===== src/rtl/vga_pkg.sv =====
// Shared VGA definitions: pixel/data widths, RGB565 colours, pattern count,
// request-latch state type and a helper for sizing the frame counter.
package vga_pkg;

    localparam int              PIX_W       = 10;
    localparam logic [PIX_W-1:0] PIX_INVALID = 10'h3ff;
    localparam int              DATA_W      = 16;

    localparam logic [DATA_W-1:0] RGB_RED   = 16'hF800;
    localparam logic [DATA_W-1:0] RGB_GREEN = 16'h07E0;
    localparam logic [DATA_W-1:0] RGB_BLUE  = 16'h001F;
    localparam logic [DATA_W-1:0] RGB_WHITE = 16'hFFFF;
    localparam logic [DATA_W-1:0] RGB_BLACK = 16'h0000;

    localparam int NUM_PAT = 4;
    localparam int SEL_W   = 2;

    // Pending-advance latch: IDLE = nothing requested, PEND = advance at next frame start
    typedef enum logic [0:0] {
        IDLE = 1'b0,
        PEND = 1'b1
    } req_state_t;

    // Frame counter width: clog2 of the hold length, never below one bit
    function automatic int cnt_width(input int hold);
        int w;
        w = $clog2(hold);
        return (w < 1) ? 1 : w;
    endfunction

endpackage


===== src/rtl/vga_frame_tick.sv =====
// Frame-start detection, registered frame_start pulse and the auto-advance
// frame counter. The counter only moves on the frame-start cycle.
module vga_frame_tick
    import vga_pkg::*;
#(
    parameter int HOLD_FRAMES = 60
) (
    input  logic             clk,
    input  logic             rst_n,
    input  logic [PIX_W-1:0] i_pix_x,
    input  logic [PIX_W-1:0] i_pix_y,
    input  logic             i_auto_en,
    input  logic             i_advance,
    output logic             o_fs,
    output logic             o_auto_expire,
    output logic             o_frame_start
);

    localparam int               CNT_W    = cnt_width(HOLD_FRAMES);
    localparam logic [CNT_W-1:0] CNT_LAST = CNT_W'(HOLD_FRAMES - 1);

    logic             w_fs;
    logic [CNT_W-1:0] r_frame_cnt;
    logic             r_frame_start;

    // Pixel (0,0) is presented exactly once per frame
    assign w_fs          = (i_pix_x == '0) && (i_pix_y == '0);
    assign o_fs          = w_fs;
    assign o_auto_expire = i_auto_en && (r_frame_cnt == CNT_LAST);
    assign o_frame_start = r_frame_start;

    // frame_start lines up with the source data for pixel (0,0)
    always_ff @(posedge clk or negedge rst_n) begin
        if (!rst_n) begin
            r_frame_start <= 1'b0;
        end else begin
            r_frame_start <= w_fs;
        end
    end

    // Count frames shown with the current pattern; restart on advance or when auto is off
    always_ff @(posedge clk or negedge rst_n) begin
        if (!rst_n) begin
            r_frame_cnt <= '0;
        end else if (w_fs) begin
            if (i_advance || !i_auto_en) begin
                r_frame_cnt <= '0;
            end else begin
                r_frame_cnt <= r_frame_cnt + CNT_W'(1);
            end
        end
    end

endmodule


===== src/rtl/vga_pattern_sequencer.sv =====
// Chooses one of four test-pattern sources for the RGB565 pixel bus. The
// selection only changes on frame start so a switch never tears mid-frame.
module vga_pattern_sequencer
    import vga_pkg::*;
#(
    parameter int HOLD_FRAMES = 60
) (
    input  logic              clk,
    input  logic              rst_n,
    input  logic [PIX_W-1:0]  i_pix_x,
    input  logic [PIX_W-1:0]  i_pix_y,
    input  logic              i_key_next,
    input  logic              i_auto_en,
    input  logic [DATA_W-1:0] i_src0_data,
    input  logic [DATA_W-1:0] i_src1_data,
    input  logic [DATA_W-1:0] i_src2_data,
    input  logic [DATA_W-1:0] i_src3_data,
    output logic [DATA_W-1:0] o_pix_data,
    output logic [SEL_W-1:0]  o_pat_sel,
    output logic              o_frame_start
);

    req_state_t        r_state;
    req_state_t        w_state_next;
    logic              w_fs;
    logic              w_auto_expire;
    logic              w_advance;
    logic              w_vis;
    logic              r_vis_d;
    logic [SEL_W-1:0]  r_pat_sel;
    logic [DATA_W-1:0] r_pix_data;
    logic [DATA_W-1:0] w_src [NUM_PAT];

    assign w_src[0] = i_src0_data;
    assign w_src[1] = i_src1_data;
    assign w_src[2] = i_src2_data;
    assign w_src[3] = i_src3_data;

    vga_frame_tick #(
        .HOLD_FRAMES (HOLD_FRAMES)
    ) u_frame_tick (
        .clk           (clk),
        .rst_n         (rst_n),
        .i_pix_x       (i_pix_x),
        .i_pix_y       (i_pix_y),
        .i_auto_en     (i_auto_en),
        .i_advance     (w_advance),
        .o_fs          (w_fs),
        .o_auto_expire (w_auto_expire),
        .o_frame_start (o_frame_start)
    );

    // A latched request, a key on the frame-start cycle itself and an auto
    // expiry all collapse into a single advance
    assign w_advance = w_fs && ((r_state == PEND) || i_key_next || w_auto_expire);
    assign w_vis     = (i_pix_x != PIX_INVALID) && (i_pix_y != PIX_INVALID);

    // Request latch: hold a mid-frame key until the next frame start
    always_comb begin
        w_state_next = r_state;
        case (r_state)
            IDLE: begin
                if (i_key_next && !w_fs) begin
                    w_state_next = PEND;
                end
            end
            PEND: begin
                if (w_advance) begin
                    w_state_next = IDLE;
                end
            end
            default: w_state_next = IDLE;
        endcase
    end

    // Request latch state register
    always_ff @(posedge clk or negedge rst_n) begin
        if (!rst_n) begin
            r_state <= IDLE;
        end else begin
            r_state <= w_state_next;
        end
    end

    // Step the pattern on advance; the 2-bit counter wraps 3 -> 0 naturally
    always_ff @(posedge clk or negedge rst_n) begin
        if (!rst_n) begin
            r_pat_sel <= '0;
        end else if (w_advance) begin
            r_pat_sel <= r_pat_sel + SEL_W'(1);
        end
    end

    // Delay visibility one cycle to match the registered sources, then mux
    always_ff @(posedge clk or negedge rst_n) begin
        if (!rst_n) begin
            r_vis_d    <= 1'b0;
            r_pix_data <= '0;
        end else begin
            r_vis_d    <= w_vis;
            r_pix_data <= r_vis_d ? w_src[r_pat_sel] : '0;
        end
    end

    assign o_pix_data = r_pix_data;
    assign o_pat_sel  = r_pat_sel;

endmodule


===== config.mk =====
export PLATFORM = asap7
export DESIGN_NAME = vga_pattern_sequencer
export DESIGN_NICKNAME = d
export VERILOG_FILES = /design/src/rtl/vga_pkg.sv /design/src/rtl/vga_frame_tick.sv /design/src/rtl/vga_pattern_sequencer.sv
export SDC_FILE = /design/constraint.sdc
export NUM_CORES = 1
export LEC_CHECK = 0
export BUFFER_PORTS_ARGS = -buffer_cell BUFx3_ASAP7_75t_R
export CORE_ASPECT_RATIO = 0.7
export CORE_MARGIN = 1
export CORE_UTILIZATION = 30
export CORNER = WC
export DETAILED_ROUTE_END_ITERATION = 7
export PLACE_DENSITY = 0.61
export SLEW_MARGIN = 25
export SYNTH_ARGS = -nofsm -noshare
export SYNTH_HDL_FRONTEND = slang
export SYNTH_SLANG_ARGS = --single-unit

===== constraint.sdc =====
# times in ps, capacitances in fF
create_clock -name clk -period 560 [get_ports clk]
set_input_delay 28 -clock clk [delete_from_list [all_inputs] [get_ports clk]]
set_output_delay 28 -clock clk [all_outputs]
set_load 1 [all_outputs]

==> results of run 1 <==
## worst max-delay path by stage
| stage | cells after the start | end | slack, ps | from |
|---|---|---|---|---|
| 6_report | 3 | o_pat_sel[1] | 134 | o_pat_sel[1] |
| 3_3_place_gp | 5 | o_pat_sel[1] | 148 | u_frame_tick.r_frame_cnt[0] |
| 4_1_cts | 3 | o_pat_sel[1] | 128 | o_pat_sel[1] |
| 2_1_floorplan | 6 | u_frame_tick.r_frame_cnt[3] | 159 | u_frame_tick.r_frame_cnt[0] |
| 3_5_place_dp | 5 | o_pat_sel[1] | 146 | u_frame_tick.r_frame_cnt[0] |
| 5_1_grt | 3 | o_pat_sel[1] | 113 | o_pat_sel[1] |
## cells in the mapped netlist
master / count / area (um2)
AND2x2: 36 / 3.15
AND4x1: 7 / 0.714
AO21x1: 38 / 3.32
AO22x2: 1 / 0.146
AO32x1: 4 / 0.467
AOI21x1: 1 / 0.117
BUFx2: 25 / 1.82
BUFx3: 4 / 0.350
BUFx6f: 1 / 0.146
DFFASRHQNx1: 27 / 10.2
INVx1: 28 / 1.22
INVx4: 1 / 0.0875
NOR2x1: 5 / 0.437
OA211x2: 17 / 1.98
OAI21x1: 1 / 0.117
OR2x2: 18 / 1.57
OR3x1: 5 / 0.437
OR4x1: 5 / 0.510
OR5x1: 1 / 0.117
TIEHIx1: 1 / 0.0437
XNOR2x1: 1 / 0.175
## flip-flops by register name (all words and copies together), names as in the netlist
signal	cells
o_pat_sel	2
o_pix_data	16
r_state	1
r_vis_d	1
u_frame_tick.o_frame_start	1
u_frame_tick.r_frame_cnt	6
## what timing repair did
action	CTS	global route
setup buffers	0	0
hold buffers	6	0
endpoints found under the hold margin	29	0
## area by class of cell
type                            count  area share
Tie cell                           27      0.0311
Inverter                           29      0.0345
Tap cell                           58      0.0445
Timing Repair Buffer              115       0.262
Clock buffer                        4     0.00997
Sequential cell                    27       0.269
Multi-Input combinational cell    140       0.349
## metrics by stage
step           cell area, um2  utilization  instances
6_report                 38.0        0.428        400
3_5_place_dp             37.2        0.419        390
5_1_grt                  38.0        0.428        400
3_3_place_gp             37.2        0.419        390
2_1_floorplan            28.3            -        253
4_1_cts                  38.0        0.428        400
## power groups by stage
stage	logic, W	registers [W]	clock network, W
after floorplan	0.00000782	0.0000349	0
after global placement	0.0000211	0.0000349	0
after detailed placement	0.0000212	0.0000350	0
after CTS	0.0000217	0.0000340	0.0000228
after global routing	0.0000227	0.0000340	0.0000243
final	0.0000215	0.0000339	0.0000224
## kinds of logic after synthesis
| logic type | after synthesis | share of synthesized area |
|---|---|---|
| compound gates | 62 | 0.226 |
| simple gates | 77 | 0.255 |
| buf+inv | 59 | 0.134 |
| flops | 27 | 0.377 |
| xor+xnor | 1 | 0.00644 |
| other cells | 1 | 0.00161 |
## worst max-delay path, delay by kind of cell, from the launching register on
family                 cells  cell delay, ps
buffers and inverters      3             222
flip-flops                 1              94
## metal layers
metal  GRT usage  part of all wire  vias up
M1             -                 -      941
M3         0.104              0.38      167
M5        0.0301             0.085        0
M6             0                 0        0
M7             0                 0        -
M4        0.0472              0.15       64
M2         0.138              0.38     1172
==> results.cfg, run 1 <==
[synth]
ys_seq_elements = 27
synth.avg_cell_area_um2 = 0.120
seq_area_frac_synth = 0.377
ys_warn_count = 1
ys_types = 21
syn_area_um2 = 27.2
syn_inst = 227

[pwr]
seqPwrFrac = 0.436
leakagePower_nw = 469
combPwrFrac = 0.276
p_sw_frac = 0.265
p_sw_w = 0.0000207
intPower_w = 0.0000567
power.total_w = 0.0000779
p_per_area_mw_per_mm2 = 2050
clkPwrFrac = 0.288
peakVddDrop_mv = 0.849

[final_layout]
drive_above_1_share = 0.561
layout_common_cells = BUFx3, AO21x1, AND2x2
multi_input_area_um2 = 13.3
nNetsFinal = 431
seq_area_um2 = 10.2
diodes = 0
syn_to_final_growth_pct = 39.9
final_common_cell = BUFx3
n_fill_cell = 501

[cts]
cts_buffer_depth = 2
clk_latency_ps = 79
cts_inserted_buffers = 3
cts.clk_slew.worst_paths_ps = 43
cts_max_level = 1
cts.sinks = 27
cts_tree = built
cts_resized = 0
cts-root-buf = BUFx4

[hold_path]
hold_class = in2reg
holdPathStages = 4
holdPathEnd = r_state
min-delay-start = i_key_next

[setup_path]
crit_path_top_delay_cell = INVx1
crit_type = reg2out
path_cells = BUFx2 > INVx1 > BUFx3
start_kind = flop
rrSetupSlack_ps = 141
reg2regPathDepth = 5
worst-endpoint-required_ps = 532
critPathMaxFanout = 18
critPathArrivalTime_ps = 398
r2r-end = o_pat_sel[1]
end_kind = output pin
worstReg2RegStart = u_frame_tick.r_frame_cnt[0]
slowest_delay_ps = 101

[placement]
dp_slack_ps = 146
gp_congestion = 0.528
io_buffers = 106
dp.final_hpwl_um = 565

[route]
m4_length_um = 105
drtIter0Drc = 53
routedWlPerCell_um = 1.74
m3WireLength_um = 263
ant_nets = 0
postRouteWirelength_um = 694
avgViaCountPerCell = 5.86
first_pass_iters = 2
wl_m2_um = 266
drc = 0
vias = 2344

[floorplan]
dieArea_um2 = 133
rows = 29
initial_core_util = 0.306
dieHeight_um = 9.96
ios = 107
core_um2 = 88.8
die_width_um = 13.4

[status]
outcome = finished, final reports clean

[timing]
worst_pin_slew_ps = 187
fin_crit_ps = 426
final.setup_skew_ps = 5.36
slew_violations = 0
rsz0062_at_grt = false
fmax_mhz = 2350
final.setup.worst_slack_ps = 134
hold_violations = 0
period_share = 0.760
tns_ps = 0
relSlewSlack = 0.415
finalSetupViolCount = 0
hold_ws_ps = 3.02

[grt]
grt_usage = 0.0642
grt_pass1_vias = 2416
grt_pass1_wl_mm = 1.09
grt_max_degree = 35
grt-ovfl-total = 0

[flow_run]
cap_violations = 0
(Power assumes the default switching activity.)
==> run 2: changes to the inputs <==
--- a/config.mk
+++ b/config.mk
@@ -5,13 +5,14 @@
 export SDC_FILE = /design/constraint.sdc
 export NUM_CORES = 1
 export LEC_CHECK = 0
+export ABC_AREA = 1
 export BUFFER_PORTS_ARGS = -buffer_cell BUFx3_ASAP7_75t_R
 export CORE_ASPECT_RATIO = 0.7
 export CORE_MARGIN = 1
 export CORE_UTILIZATION = 30
 export CORNER = WC
 export DETAILED_ROUTE_END_ITERATION = 7
-export PLACE_DENSITY = 0.61
+export PLACE_DENSITY = 0.63
 export SLEW_MARGIN = 25
 export SYNTH_ARGS = -nofsm -noshare
 export SYNTH_HDL_FRONTEND = slang
==> constraint.sdc (replaced) <==
# times in ps, capacitances in fF
create_clock -name clk -period 358 [get_ports clk]
set_input_delay 17.9 -clock clk [delete_from_list [all_inputs] [get_ports clk]]
set_output_delay 17.9 -clock clk [all_outputs]
set_load 1 [all_outputs]
==> run 2 against run 1 <==
Non-clock buffer count rose by 37. Via count up 5.1%. Clock-buffer cell count did not move. Setup slack worse by 120 ps. Final area increased by 14%. Critical path type is now reg2reg. Critical endpoint is now o_pix_data[13]. Largest power group unchanged.
==> results.cfg, run 2 <==
[setup_path]
crit_buf_inv = 2
slowest_delay_ps = 107
critPathMaxFanout = 25
crit_path_top_delay_cell = DFFASRHQNx1
critPathArrivalTime_ps = 399
worst-endpoint-required_ps = 410
path_cells = BUFx3 > OA21x2 > OA21x2 > OA21x2 > BUFx2
cpMostUsedCell = OA21x2
end_kind = flop
cp_top_family = compound AO/OA/AOI/OAI gates
start_kind = flop
crit_type = reg2reg

[floorplan]
dieArea_um2 = 136
ios = 107
initial_core_util = 0.310
core_um2 = 90.1
rows = 29
dieHeight_um = 10.1
die_width_um = 13.5

[cts]
cts_resized = 0
cts_tree = built
cts.clk_slew.worst_paths_ps = 40
cts_setup_buffers = 0
cts_buffer_depth = 2
cts-root-buf = BUFx4
cts.sinks = 27
cts_max_level = 1
clk_latency_ps = 77
hold_buffers = 18
cts_inserted_buffers = 3

[placement]
dp.final_hpwl_um = 556
gp_congestion = 0.536
place_area_um2 = 40.0
io_buffers = 106

[grt]
grt_pass1_wl_mm = 1.04
grt_max_degree = 28
grt-ovfl-total = 0
grt_usage = 0.0593
grt_pass1_vias = 2307

[synth]
ys_warn_count = 1
netlist_top_cells_count = OA21x2, DFFASRHQNx1, INVx1
synth_top_area_cell = DFFASRHQNx1
synth.avg_cell_area_um2 = 0.136
syn_area_um2 = 27.9
synthFlopType = DFFASRHQNx1
syn_inst = 206
seq_area_frac_synth = 0.367
synthTopCellsByArea = DFFASRHQNx1, OA21x2, NOR2x1, INVx1, NOR2x2
ys_types = 28
yosysMostFrequentCell = OA21x2
async_flop_share = 1.00
ys_seq_elements = 27
synth_top_area_frac = 0.367

[route]
drc = 0
drtIter0Drc = 36
routedWlPerCell_um = 1.56
vias = 2463
postRouteWirelength_um = 678
ant_nets = 0
first_pass_iters = 2
avgViaCountPerCell = 5.65

[status]
outcome = finished, final reports clean

[final_layout]
drive_above_1_share = 0.704
seq_area_um2 = 10.2
multi_input_area_um2 = 15.7
final_common_cell = BUFx3
n_fill_cell = 449
layout_common_cells = BUFx3, OA21x2, BUFx2
post-route-util = 0.480
largest_register_ffs = 16
diodes = 0
nNetsFinal = 467
syn_to_final_growth_pct = 54.7
final_cell_area_um2 = 43.2

[pwr]
p_per_area_mw_per_mm2 = 3040
combPwrFrac = 0.306
seqPwrFrac = 0.436
peakVddDrop_mv = 1.42
clkPwrFrac = 0.258
p_sw_frac = 0.259
p_sw_w = 0.0000340
leakagePower_nw = 575
intPower_w = 0.0000966

[timing]
relSlewSlack = 0.423
rsz0062_at_grt = false
worst_pin_slew_ps = 185
hold_ws_ps = 1.27
period_share = 0.969
final.setup_skew_ps = 4.18
fin_crit_ps = 347
finalSetupViolCount = 0
fmax_mhz = 2880
slew_violations = 0
hold_violations = 0
tns_ps = 0

[flow_run]
cap_violations = 0

[hold_path]
hold_class = in2reg
run 2: cell count changes in the layout (fill, tap and decap cells not counted), sizes merged, moves of 4 or more:
cell	delta
OR2	-16
NAND2	+12
AO32	-4
OR4	-5
OR3	-5
OA21	+84
NOR2	+16
AND2	-34
BUF	+37
OA211	-17
AO21	-37
run 2: per-layer routing:
metal  vias up  routed length [um]  global-route usage
M7           -                   0                   0
M2        1240                 272               0.139
M3         162                 259              0.0946
M5           0                  56              0.0282
M4          58                  89              0.0330
M1        1003                   -                   -
M6           0                   0                   0
run 2: cells by family after synthesis:
logic type      after synthesis  share of synthesized area
compound gates               90                      0.332
xor+xnor                      3                     0.0172
buf+inv                      36                     0.0710
flops                        27                      0.367
other cells                   1                    0.00157
simple gates                 49                      0.211
run 2: cell type report:
class | count | area share
timing repair buffer | 152 | 0.296
tie | 27 | 0.0273
clock buffer | 4 | 0.00878
sequential | 27 | 0.237
inverter | 26 | 0.0287
tap | 58 | 0.0392
multi-input combinational | 142 | 0.363
run 2: per-stage QoR:
step / total power (W) / setup WS, ps / std cells
2_1_floorplan: 0.0000697 / 10.0 / 232
3_3_place_gp: 0.0000936 / 24.4 / 394
3_5_place_dp: 0.0000938 / 18.8 / 394
4_1_cts: 0.000129 / 17.7 / 416
5_1_grt: 0.000136 / 3.29 / 436
6_report: 0.000131 / 11.0 / 436
run 2: final timing paths:
check	depth (start not counted)	slack [ps]	endpoint	start
worst max-delay path	5	11	o_pix_data[13]	o_pat_sel[1]
worst min-delay path	3	1	o_pix_data[9]	i_src1_data[9]
worst max register to register	5	11	o_pix_data[13]	o_pat_sel[1]
worst min register to register	3	113	r_state	r_state
max in group asynchronous	3	304	u_frame_tick.r_frame_cnt[1]	rst_n
min in group asynchronous	3	4	o_pix_data[4]	rst_n
run 2: worst register-to-register path: stages, from the launching register on:
cell	delay [ps]
DFFASRHQNx1	107
BUFx3	70
OA21x2	57
OA21x2	32
OA21x2	29
BUFx2	26
run 2: power by group through the flow:
| stage | logic (W) | registers [W] | clock network, W |
|---|---|---|---|
| after global routing | 0.0000421 | 0.0000572 | 0.0000364 |
| after floorplan | 0.0000109 | 0.0000588 | 0 |
| final | 0.0000402 | 0.0000572 | 0.0000338 |
| after detailed placement | 0.0000349 | 0.0000588 | 0 |
| after CTS | 0.0000374 | 0.0000572 | 0.0000345 |
| after global placement | 0.0000348 | 0.0000588 | 0 |
==> run 3: changes to the inputs <==
--- a/config.mk
+++ b/config.mk
@@ -6,7 +6,7 @@
 export NUM_CORES = 1
 export LEC_CHECK = 0
 export ABC_AREA = 1
-export BUFFER_PORTS_ARGS = -buffer_cell BUFx3_ASAP7_75t_R
+export BUFFER_PORTS_ARGS = -buffer_cell BUFx2_ASAP7_75t_R
 export CORE_ASPECT_RATIO = 0.7
 export CORE_MARGIN = 1
 export CORE_UTILIZATION = 30
==> run 3 against run 2 <==
Combinational power down 21%. Routed wire length fell by 0.29%. Utilization shrank 3.6 points. First-iteration DRC count is 67% lower. Sequential cell count is the same. Critical path depth fell by 2. Total power decreased by 6.4%. Sequential share of layout area increased by 1.9 points. Final area decreased by 7.5%. Maximum frequency grew 1.3%.
==> results.cfg, run 3 (synthesized netlist as in run 2, its figures left out) <==
[status]
outcome = finished, final reports clean

[cts]
cts_buffer_depth = 2
cts_max_level = 1
cts_inserted_buffers = 3
cts.clk_slew.worst_paths_ps = 40
cts.sinks = 27
clk_latency_ps = 78
cts_resized = 0
cts_tree = built
cts-root-buf = BUFx4

[timing]
slew_violations = 0
period_share = 0.957
hold_violations = 0
worst_pin_slew_ps = 185
tns_ps = 0
finalSetupViolCount = 0
fmax_mhz = 2920
fin_crit_ps = 342
relSlewSlack = 0.423
final.setup_skew_ps = 5.35
rsz0062_at_grt = false

[setup_path]
crit_buf_inv = 3
start_kind = flop
reg2regPathDepth = 5
cp.depth = 3
path_cells = INVx2 > BUFx6f > BUFx2
worst-endpoint-required_ps = 340
end_kind = output pin
critPathArrivalTime_ps = 325
slowest_delay_ps = 108
cp_top_family = buffers and inverters
critPathMaxFanout = 26
crit_path_top_delay_cell = DFFASRHQNx1
crit_type = reg2out

[final_layout]
nNetsFinal = 445
drive_above_1_share = 0.685
post-route-util = 0.444
n_fill_cell = 485
largest_register_ffs = 16
diodes = 0
syn_to_final_growth_pct = 43.1
final_common_cell = BUFx2
layout_common_cells = BUFx2, OA21x2, DFFASRHQNx1, TIEHIx1, INVx1

[placement]
io_buffers = 106
gp_congestion = 0.538
dp.final_hpwl_um = 550

[floorplan]
core_um2 = 90.1
ios = 107
initial_core_util = 0.310
rows = 29
die_width_um = 13.5
dieHeight_um = 10.1
dieArea_um2 = 136

[route]
postRouteWirelength_um = 676
drtIter0Drc = 12
first_pass_iters = 2
vias = 2401
m4_length_um = 92
routedWlPerCell_um = 1.63
avgViaCountPerCell = 5.80
drc = 0
m3WireLength_um = 261
ant_nets = 0
wl_m2_um = 264

[grt]
grt_usage = 0.0612
grt_pass1_vias = 2421
grt-ovfl-total = 0
grt_pass1_wl_mm = 1.08
gr-usage-m2 = 0.142
grt_max_degree = 28
grt.busiest_layer = M2
use_m3 = 0.102
grt_use_m4 = 0.0348

[flow_run]
cap_violations = 0

[hold_path]
hold_class = in2reg
holdPathStages = 3

[pwr]
power.total_w = 0.000123
leakagePower_nw = 498
peakVddDrop_mv = 1.19
p_per_area_mw_per_mm2 = 3070
run 3: path summary, 6_finish.rpt:
path                                 from                          end  slack (ps)
max in group asynchronous           rst_n  u_frame_tick.r_frame_cnt[0]         302
min in group asynchronous           rst_n                o_pix_data[4]           7
max reg2reg                  o_pat_sel[1]                o_pix_data[6]          19
min reg2reg                       r_state                      r_state         109
min                        i_src0_data[8]                o_pix_data[8]           2
max                          o_pat_sel[1]                 o_pat_sel[1]          16
run 3: per-stage QoR:
step                std cells  instance area [um2]  hold WS [ps]  worst slack [ps]
floorplan                 232                 29.1         -10.3              10.0
global placement          393                 38.3          60.5              26.4
detailed placement        393                 38.3          60.5              23.5
CTS                       405                 39.3         0.633              8.99
global route              414                 40.0       0.00261              6.85
finish                    414                 40.0          2.08              15.5
run 3: metal layers:
metal / vias to the layer above / part of all wire
M7: - / 0
M6: 0 / 0
M5: 0 / 0.084
M4: 64 / 0.14
M3: 163 / 0.39
M2: 1215 / 0.39
M1: 959 / -
run 3: cell type report:
type / instances / area, um2 / area share
well taps: 58 / 1.69 / 0.0423
multi-input cells: 142 / 15.7 / 0.392
inverters: 26 / 1.24 / 0.0310
tie cells: 27 / 1.18 / 0.0296
clock buffers: 4 / 0.379 / 0.00949
repair buffers: 130 / 9.58 / 0.240
flip-flops and latches: 27 / 10.2 / 0.256
run 3: repair_timing:
| item | 4_1_cts | 5_1_grt |
|---|---|---|
| setup buffers | 0 | 1 |
| hold buffers | 8 | 8 |
| endpoints found under the hold margin | 31 | 6 |
| setup endpoints to repair | 0 | 1 |
run 3: worst min-delay path: stages:
cell and delay, ps:
BUFx2 23, OA21x2 33, OA21x2 34
run 3: where the power goes:
| group | switching, W | internal, W |
|---|---|---|
| combinational | 0.0000126 | 0.0000186 |
| sequential | 0.000000619 | 0.0000565 |
| clock | 0.0000200 | 0.0000140 |
| total | 0.0000332 | 0.0000891 |
